### config.mk
export PLATFORM = asap7
export DESIGN_NAME = slave_rx_sink
export DESIGN_NICKNAME = d
export VERILOG_FILES = /design/src/rtl/slave_rx_sink.sv
export SDC_FILE = /design/constraint.sdc
export NUM_CORES = 2
export LEC_CHECK = 0
export BUFFER_PORTS_ARGS = -buffer_cell BUFx2_ASAP7_75t_R
export CAP_MARGIN = 10
export CORE_ASPECT_RATIO = 0.5
export CORE_MARGIN = 2.5
export CORE_UTILIZATION = 50
export CORNER = TC
export CTS_CLUSTER_SIZE = 28
export DETAILED_ROUTE_END_ITERATION = 10
export PLACE_DENSITY = 0.68
export SETUP_SLACK_MARGIN = 5.0
export SYNTH_ARGS = -nofsm -noshare
export SYNTH_HDL_FRONTEND = slang
export SYNTH_SLANG_ARGS = --single-unit
### constraint.sdc
# times in ps, capacitances in fF
create_clock -name clk -period 560 [get_ports clk]
set_input_delay 112 -clock clk [delete_from_list [all_inputs] [get_ports clk]]
set_output_delay 112 -clock clk [all_outputs]
set_load 3 [all_outputs]
### src/rtl/slave_rx_sink.sv
// Purpose: captures one received serial message into a byte buffer and holds it for the host.
// Latency: rx_rdy_wr one cycle after a write request is sampled; host_rd_data one cycle after address.
// Backpressure: none toward the receiver; while a message is held, new traffic is acked and dropped (overrun).
module slave_rx_sink #(
  parameter int ADDR_W  = 8,
  parameter int MAX_LEN = 256
) (
  input  logic              clk,
  input  logic              rst_l,
  input  logic [7:0]        rx_flag,
  input  logic [15:0]       rx_byte_number,
  input  logic              rx_hdr_en,
  input  logic              rx_req_wr,
  output logic              rx_rdy_wr,
  input  logic [15:0]       rx_addr,
  input  logic [7:0]        rx_data,
  input  logic              rx_end,
  input  logic              rx_right,
  input  logic              rx_line,
  input  logic [ADDR_W-1:0] host_rd_addr,
  output logic [7:0]        host_rd_data,
  input  logic              host_ack,
  output logic              msg_valid,
  output logic [7:0]        msg_flag,
  output logic [15:0]       msg_len,
  output logic              msg_line,
  output logic [7:0]        err_cnt,
  output logic              overrun
);

  localparam logic [15:0] MAX_CNT = 16'(MAX_LEN);

  typedef enum logic [1:0] {S_IDLE, S_RECV, S_WRITE, S_HOLD} state_t;

  state_t      state, state_nxt;
  logic [7:0]  mem [0:(1<<ADDR_W)-1];
  logic [7:0]  lat_flag;
  logic [15:0] lat_len;
  logic [15:0] wr_cnt;
  logic        bad;
  logic        armed;

  logic        accept, in_msg, msg_wr, addr_ok, cnt_full, wr_mem, bad_next;
  logic [15:0] cnt_next;
  logic        end_chk, commit, reject, start_idle, restart, load_hdr;
  logic        release_msg, err_inc, ovr_set;

  // Addresses beyond the buffer are flagged rather than aliased into it.
  assign addr_ok = ((rx_addr >> ADDR_W) == 16'd0);

  // Decode this cycle's events and the next state; a write landing with rx_end counts before the commit check.
  always_comb begin
    accept      = rx_req_wr && armed;
    in_msg      = (state == S_RECV) || (state == S_WRITE);
    msg_wr      = accept && (state == S_RECV);
    cnt_full    = (wr_cnt >= MAX_CNT);
    wr_mem      = msg_wr && addr_ok && !cnt_full;
    bad_next    = bad || (msg_wr && (!addr_ok || cnt_full));
    cnt_next    = (msg_wr && !cnt_full) ? (wr_cnt + 16'd1) : wr_cnt;
    end_chk     = rx_end && in_msg;
    commit      = end_chk && rx_right && !bad_next && (cnt_next == lat_len);
    reject      = end_chk && !commit;
    start_idle  = rx_hdr_en && (state == S_IDLE);
    restart     = rx_hdr_en && in_msg && !rx_end;
    load_hdr    = start_idle || restart;
    release_msg = host_ack && (state == S_HOLD);
    err_inc     = reject || restart || (rx_end && (state == S_HOLD));
    ovr_set     = (state == S_HOLD) && (rx_hdr_en || accept);
    state_nxt   = state;
    case (state)
      S_IDLE:  if (start_idle) state_nxt = S_RECV;
      S_RECV: begin
        if (commit)       state_nxt = S_HOLD;
        else if (reject)  state_nxt = S_IDLE;
        else if (restart) state_nxt = S_RECV;
        else if (msg_wr)  state_nxt = S_WRITE;
      end
      S_WRITE: begin
        if (commit)      state_nxt = S_HOLD;
        else if (reject) state_nxt = S_IDLE;
        else             state_nxt = S_RECV;
      end
      S_HOLD:  if (release_msg) state_nxt = S_IDLE;
      default: state_nxt = S_IDLE;
    endcase
  end

  // State register.
  always_ff @(posedge clk) begin
    if (!rst_l) state <= S_IDLE;
    else        state <= state_nxt;
  end

  // Message buffer; deliberately not cleared by reset.
  always_ff @(posedge clk) begin
    if (wr_mem) mem[rx_addr[ADDR_W-1:0]] <= rx_data;
  end

  // Registered host read port; a same-cycle write to the address returns the previous byte.
  always_ff @(posedge clk) begin
    if (!rst_l) host_rd_data <= 8'h00;
    else        host_rd_data <= mem[host_rd_addr];
  end

  // Handshake, message bookkeeping and status registers.
  always_ff @(posedge clk) begin
    if (!rst_l) begin
      armed     <= 1'b1;
      rx_rdy_wr <= 1'b0;
      lat_flag  <= 8'h00;
      lat_len   <= 16'h0000;
      wr_cnt    <= 16'h0000;
      bad       <= 1'b0;
      msg_valid <= 1'b0;
      msg_flag  <= 8'h00;
      msg_len   <= 16'h0000;
      msg_line  <= 1'b0;
      err_cnt   <= 8'h00;
      overrun   <= 1'b0;
    end else begin
      // A request level is served once; it must drop before the next one is taken.
      if (!rx_req_wr)  armed <= 1'b1;
      else if (accept) armed <= 1'b0;
      rx_rdy_wr <= accept;
      if (load_hdr) begin
        lat_flag <= rx_flag;
        lat_len  <= rx_byte_number;
        wr_cnt   <= 16'h0000;
        bad      <= 1'b0;
      end else begin
        wr_cnt <= cnt_next;
        bad    <= bad_next;
      end
      if (commit) begin
        msg_valid <= 1'b1;
        msg_flag  <= lat_flag;
        msg_len   <= cnt_next;
        msg_line  <= rx_line;
      end else if (release_msg) begin
        msg_valid <= 1'b0;
      end
      if (err_inc && (err_cnt != 8'hFF)) err_cnt <= err_cnt + 8'd1;
      if (ovr_set) overrun <= 1'b1;
    end
  end

endmodule

==> Yosys cells after proc, flatten, opt, wreduce, memory -nomap -nowiden <==
Memories as Yosys holds them, arrays and structs flattened. A register that Yosys moved wholly into a read port is not among the register bits.
Cells that the tools add are included.
{ "word_totals": {"memories": 1, "in_bits": 64, "reg_bits": 80, "mem_bits_rw": 2048} }
{ "classes": {"addsub": 2, "n_mux": 14, "n_lt_le_gt_ge": 1, "n_reduce_logical": 37, "n_bitwise": 1, "eq_ne": 8} }
{ "memory_table": {"columns": ["memory", "words", "word_bits", "rd", "rd_clocked_by_memory_dff", "write_ports", "line_no", "rtl"], "rows": [
  ["mem", 256, 8, 1, 1, 1, "36", "logic [7:0] mem [0:(1<<ADDR_W)-1];"]
]} }
{ "ops": {"columns": ["operator", "n"], "rows": [
  ["1-bit logical AND", 18],
  ["16-bit by 1-bit adder with 16-bit output (second input constant)", 1],
  ["16-bit equality test", 1],
  ["16-bit by 9-bit greater-or-equal comparator with 1-bit output (second input constant)", 1],
  ["16-bit zero test", 1],
  ["16-bit 2-to-1 mux", 1],
  ["2-bit 2-to-1 mux", 7],
  ["8-bit by 1-bit adder with 8-bit output (second input constant)", 1],
  ["8-bit != test (second input constant)", 1],
  ["2-bit one-hot mux with 4 select lines", 1],
  ["1-bit logical OR", 7],
  ["1-bit zero test", 6],
  ["1-bit 2-to-1 mux", 5],
  ["5-bit != test (second input constant)", 1],
  ["2-bit equality test (second input constant)", 2],
  ["2-bit != test (second input constant)", 2],
  ["3-bit AND reduction", 1],
  ["2-bit by 1-bit equality test with 1-bit output (second input constant)", 1],
  ["2-bit zero test", 1],
  ["2-bit AND reduction", 1],
  ["2-bit nonzero test", 1],
  ["2-bit OR reduction", 1],
  ["1-bit inverter", 1]
]} }

==> Depth between registers and ports, before layout <==
{ "logic_depth": {"depth_word": 13, "mapped_depth": 13, "mapped_depth_nobuf": 9} }

==> Worst setup path before layout <==
No wires, ideal clock.
{ "synth_path": {"path_kind": "input -> register", "start": "input rx_req_wr", "end": "memory mem[64][6]", "path_slack_ps": 77.6, "path_buffers": 4, "cell_stages": 12, "setup_ps": 18.0, "arrival_ps": 464.5, "path_cell_list": "INVx1 OR5x1 OR5x1 OR3x1 BUFx3 OR3x2 BUFx3 OR2x2 BUFx6f BUFx6f NAND2x1 OA21x2"} }
{ "synth_between": {"elab_chain_cells": 6} }
{ "synth_rtl": {"columns": ["item", "line_no", "rtl"], "rows": [
  ["start: declaration", "13", "input logic rx_req_wr,"],
  ["1-bit logical AND", "53", "accept = rx_req_wr && armed;"],
  ["1-bit logical AND", "55", "msg_wr = accept && (state == S_RECV);"],
  ["1-bit logical AND (2 in a row)", "57", "wr_mem = msg_wr && addr_ok && !cnt_full;"],
  ["1-bit 2-to-1 mux", "96", "if (wr_mem) mem[rx_addr[ADDR_W-1:0]] <= rx_data;"],
  ["1-bit 2-to-1 mux (implied by the code)", "96", null],
  ["end: declaration", "36", null]
]} }
Every way passes these cells.

==> Final worst setup path <==
{ "layout_path": {"start": "register state[1]", "end": "memory mem[121][2]"} }
{ "layout_between": {"elab_chain_cells": 6} }
{ "layout_rtl": {"columns": ["item", "line_no", "rtl"], "rows": [
  ["start: declaration", "35", "state_t state, state_nxt;"],
  ["start signal: assignment", "91", "else state <= state_nxt;"],
  ["2-bit by 1-bit equality test with 1-bit output", "55", null],
  ["1-bit logical AND", "55", null],
  ["1-bit logical AND (2 in a row)", "57", null],
  ["1-bit 2-to-1 mux", "96", null],
  ["1-bit 2-to-1 mux (implied by the code)", "96", null]
]} }
Every way passes these cells.

==> flow_summary_export.csv <==
group,metric,value,unit
clock_tree,postCtsHoldBufs,1,
floorplan,ios,108,
synth,yosys_most_used_dff,"DFFHQNx1",
worst_setup_path,timing.rr.end,"mem[121][2]",
finish,area_delta_synth_final,1.885,%
drt,num_vias,101200,
clock_tree,clk_latency,116,ps
timing,fmax,1945,MHz
worst_setup_path,cp_cell_sequence,"INVx4 -> OR5x1 -> OR5x1 -> NOR3x1 -> AND3x1 -> BUFx24 -> NAND2x1 -> BUFx3 -> OA21x2",
synth,yosysMostFrequentCell,"NAND2x1",
flow_run,maxCapViolations,0,
place,port_buffers,100,
timing,finalCritPeriodShare,0.9181,
timing,finalSetupTns,0,ps
worst_setup_path,required,659,ps
global_route,grt_pass1_vias,85930,
global_route,grt_overflow,0,
synth,ys_ff_latch,2122,
worst_setup_path,reg2regPathDepth,9,
timing,rsz0062_at_grt,"false",
pwr,p_int,6964,uW
timing,whs,34.36,ps
clock_tree,cts_sinks,2122,
clock_tree,cts_max_level,3,
synth,synthTopCellsByCount,"NAND2x1, DFFHQNx1, OA21x2",
drt,drtAntennaViolNets,0,
timing,clock_skew,17.01,ps
clock_tree,clk_pin_slew_worst_paths,17,ps
worst_setup_path,path_class,"reg2reg",
drt,viasPerCell,8.639,
global_route,grt.total_usage,0.1137,
drt,detail_route.wl_per_cell,3.044,um
worst_setup_path,path_delay_family,"simple AND/OR/NAND/NOR gates",
global_route,grt_pass1_wl,51970,um
min_path,min_path_cells,2,
worst_setup_path,cp_max_fo,24,
worst_setup_path,cpMaxStageDelayCell,"DFFHQNx1",
clock_tree,ctsResizeCount,0,
synth,syn_area_per_cell,0.1277,um^2
finish,drive_gt1_frac,0.3825,
pwr,net-switching-power,2008,uW
pwr,comb_power_share,0.070,
drt,drc,0,
synth,synth_cells,11710,
min_path,holdCritPathClass,"in2reg",
synth,yosysSeqAreaShare,0.4136,
drt,drt_pass1_iterations,4,
worst_setup_path,crit_path_max_incr_delay,85,ps
worst_setup_path,crit_path_start_kind,"flip-flop",
floorplan,start_util,0.5050,
synth,synthesis.area,0.001496,mm^2
worst_setup_path,rrSetupSlack,46,ps
floorplan,rows,142,
min_path,holdPathEnd,"lat_flag[3]",
drt,first_iter_violations,2206,
pwr,ir_worst_vdd,3660,uV
worst_setup_path,r2r-start,"state[1]",
floorplan,die-area,0.003597,mm^2
timing,relSlewSlack,0.07612,
min_path,hold_path_startpoint,"rx_flag[3]",
global_route,grt_max_degree,122,
drt,wirelength,35660,um
worst_setup_path,cp-end-kind,"flip-flop",
finish,antennaDiodeCount,0,
worst_setup_path,worst-path-buf-inv,3,
pwr,swShare,0.2238,
floorplan,die_h,43.68,um
timing,hold_viol,0,
timing,worstMarginPinSlew,295.6,ps
floorplan,core,0.002963,mm^2
timing,slew_viol_final,0,
finish,nets,11200,
floorplan,die_x,82.36,um
synth,async_flop_share,0,
place,gp_congestion,0.5839,
clock_tree,postCtsSetupBuffers,0,
run_status,status,"completed",
clock_tree,cts_tree,"done",
timing,fin_crit,514.2,ps
synth,synth_top_cell_by_area,"DFFHQNx1",
place,dp_hpwl,22780,um
pwr,p_seq_frac,0.499,
finish,fin_area,0.001524,mm^2
synth,synthTopCellsByArea,"DFFHQNx1, NAND2x1, OA21x2, AO21x1, BUFx2",
synth,synth_top_area_share,0.4136,
worst_setup_path,path_common_cell,"OR5x1",
worst_setup_path,worst_ep_arrival_time,613,ps
pwr,p_clk_frac,0.430,
pwr,leakagePower,1.635,uW
timing,setup_viol,0,
finish,fillers,14690,
synth,yosys.cell_types.count,39,
place,dpl-instance-area,0.001465,mm^2
clock_tree,cts_inserted_buffers,102,
pwr,powerDensity,5887,mW/mm^2
clock_tree,cts_root_buf,"BUFx16f",
synth,ys_warn_count,1,
clock_tree,clock_path_buffers,3,
[registers in the layout, summed over array words and instances (netlist names), 8 cells and up]
signal        count
msg_len           9
lat_flag          8
host_rd_data      8
wr_cnt            9
mem            2048
lat_len          16
err_cnt           8
msg_flag          8
[worst max path at each step]
| stage | slack (ps) | depth (start not counted) | from | endpoint |
|---|---|---|---|---|
| final | 46 | 9 | state[1] | mem[121][2] |
| after global routing | 34 | 8 | state[1] | mem[2][2] |
| after CTS | 57 | 8 | state[1] | mem[2][4] |
| after detailed placement | 13 | 9 | rx_req_wr | mem[45][4] |
| after global placement | 15 | 9 | rx_req_wr | mem[39][4] |
| after floorplan | 78 | 12 | rx_req_wr | mem[64][6] |
[final cells by class]
cell class	count	area, um^2	area share
sequential	2122	618.8	0.4059
inverter	433	19.19	0.01259
tap	500	14.58	0.009565
clock buffer	163	56.34	0.03696
multi-input combinational	7952	756.0	0.4959
timing repair buffer	517	56.29	0.03693
clock inverter	20	2.901	0.001903
tie	7	0.3062	0.0002009
[cells in the final DEF, fill, tap and decap left out, drive strengths merged, types with 6 or more instances in the layout]
cell type and n:
AND2 711, AND3 166, AND4 13, AO21 1171
AO221 25, AO32 7, AO33 6, AOI21 89
AOI211 36, BUF 680, DFFHQN 2122, INV 449
NAND2 2452, NOR2 34, OA21 2032, OA211 544
OA33 9, OAI21 69, OAI22 28, OR2 253
OR3 249, OR4 20, OR5 13, TIELO 7
XNOR2 9
[cell families after synthesis]
kind of cell | synth area share
AND/OR/NAND/NOR | 0.2298
AO/OA/AOI/OAI | 0.2742
flip-flops | 0.4136
XOR/XNOR | 0.001179
other | 0.00002923
buffers and inverters | 0.08111
adder cells (fa/ha/maj) | 0.00008770
[power by group through the flow]
stage                     clock, uW  combinational [uW]  sequential [uW]
final                          3860                 632             4480
after global routing           3990                 653             4470
after CTS                      3860                 628             4490
after detailed placement          0                 627             4640
after global placement            0                 626             4640
after floorplan                   0                 472             4640
[per-stage QoR]
| step | std cells | setup WS (ps) | util | total power, uW |
|---|---|---|---|---|
| after floorplan | 11720 | 77.56 | - | 5112 |
| after global placement | 11530 | 14.75 | 0.4945 | 5268 |
| after detailed placement | 11530 | 13.11 | 0.4945 | 5268 |
| after CTS | 11710 | 57.36 | 0.5145 | 8981 |
| after global routing | 11710 | 33.72 | 0.5145 | 9115 |
| final | 11710 | 45.84 | 0.5145 | 8974 |
[routing by layer]
metal	global-route usage	vias up	routed length (um)
M5	0.01213	2	539
M3	0.2173	5887	16140
M4	0.02949	359	4304
M1	-	37690	-
M6	0	0	0
M7	0	-	0
M2	0.2954	57260	14670
(Power assumes the default switching activity.)
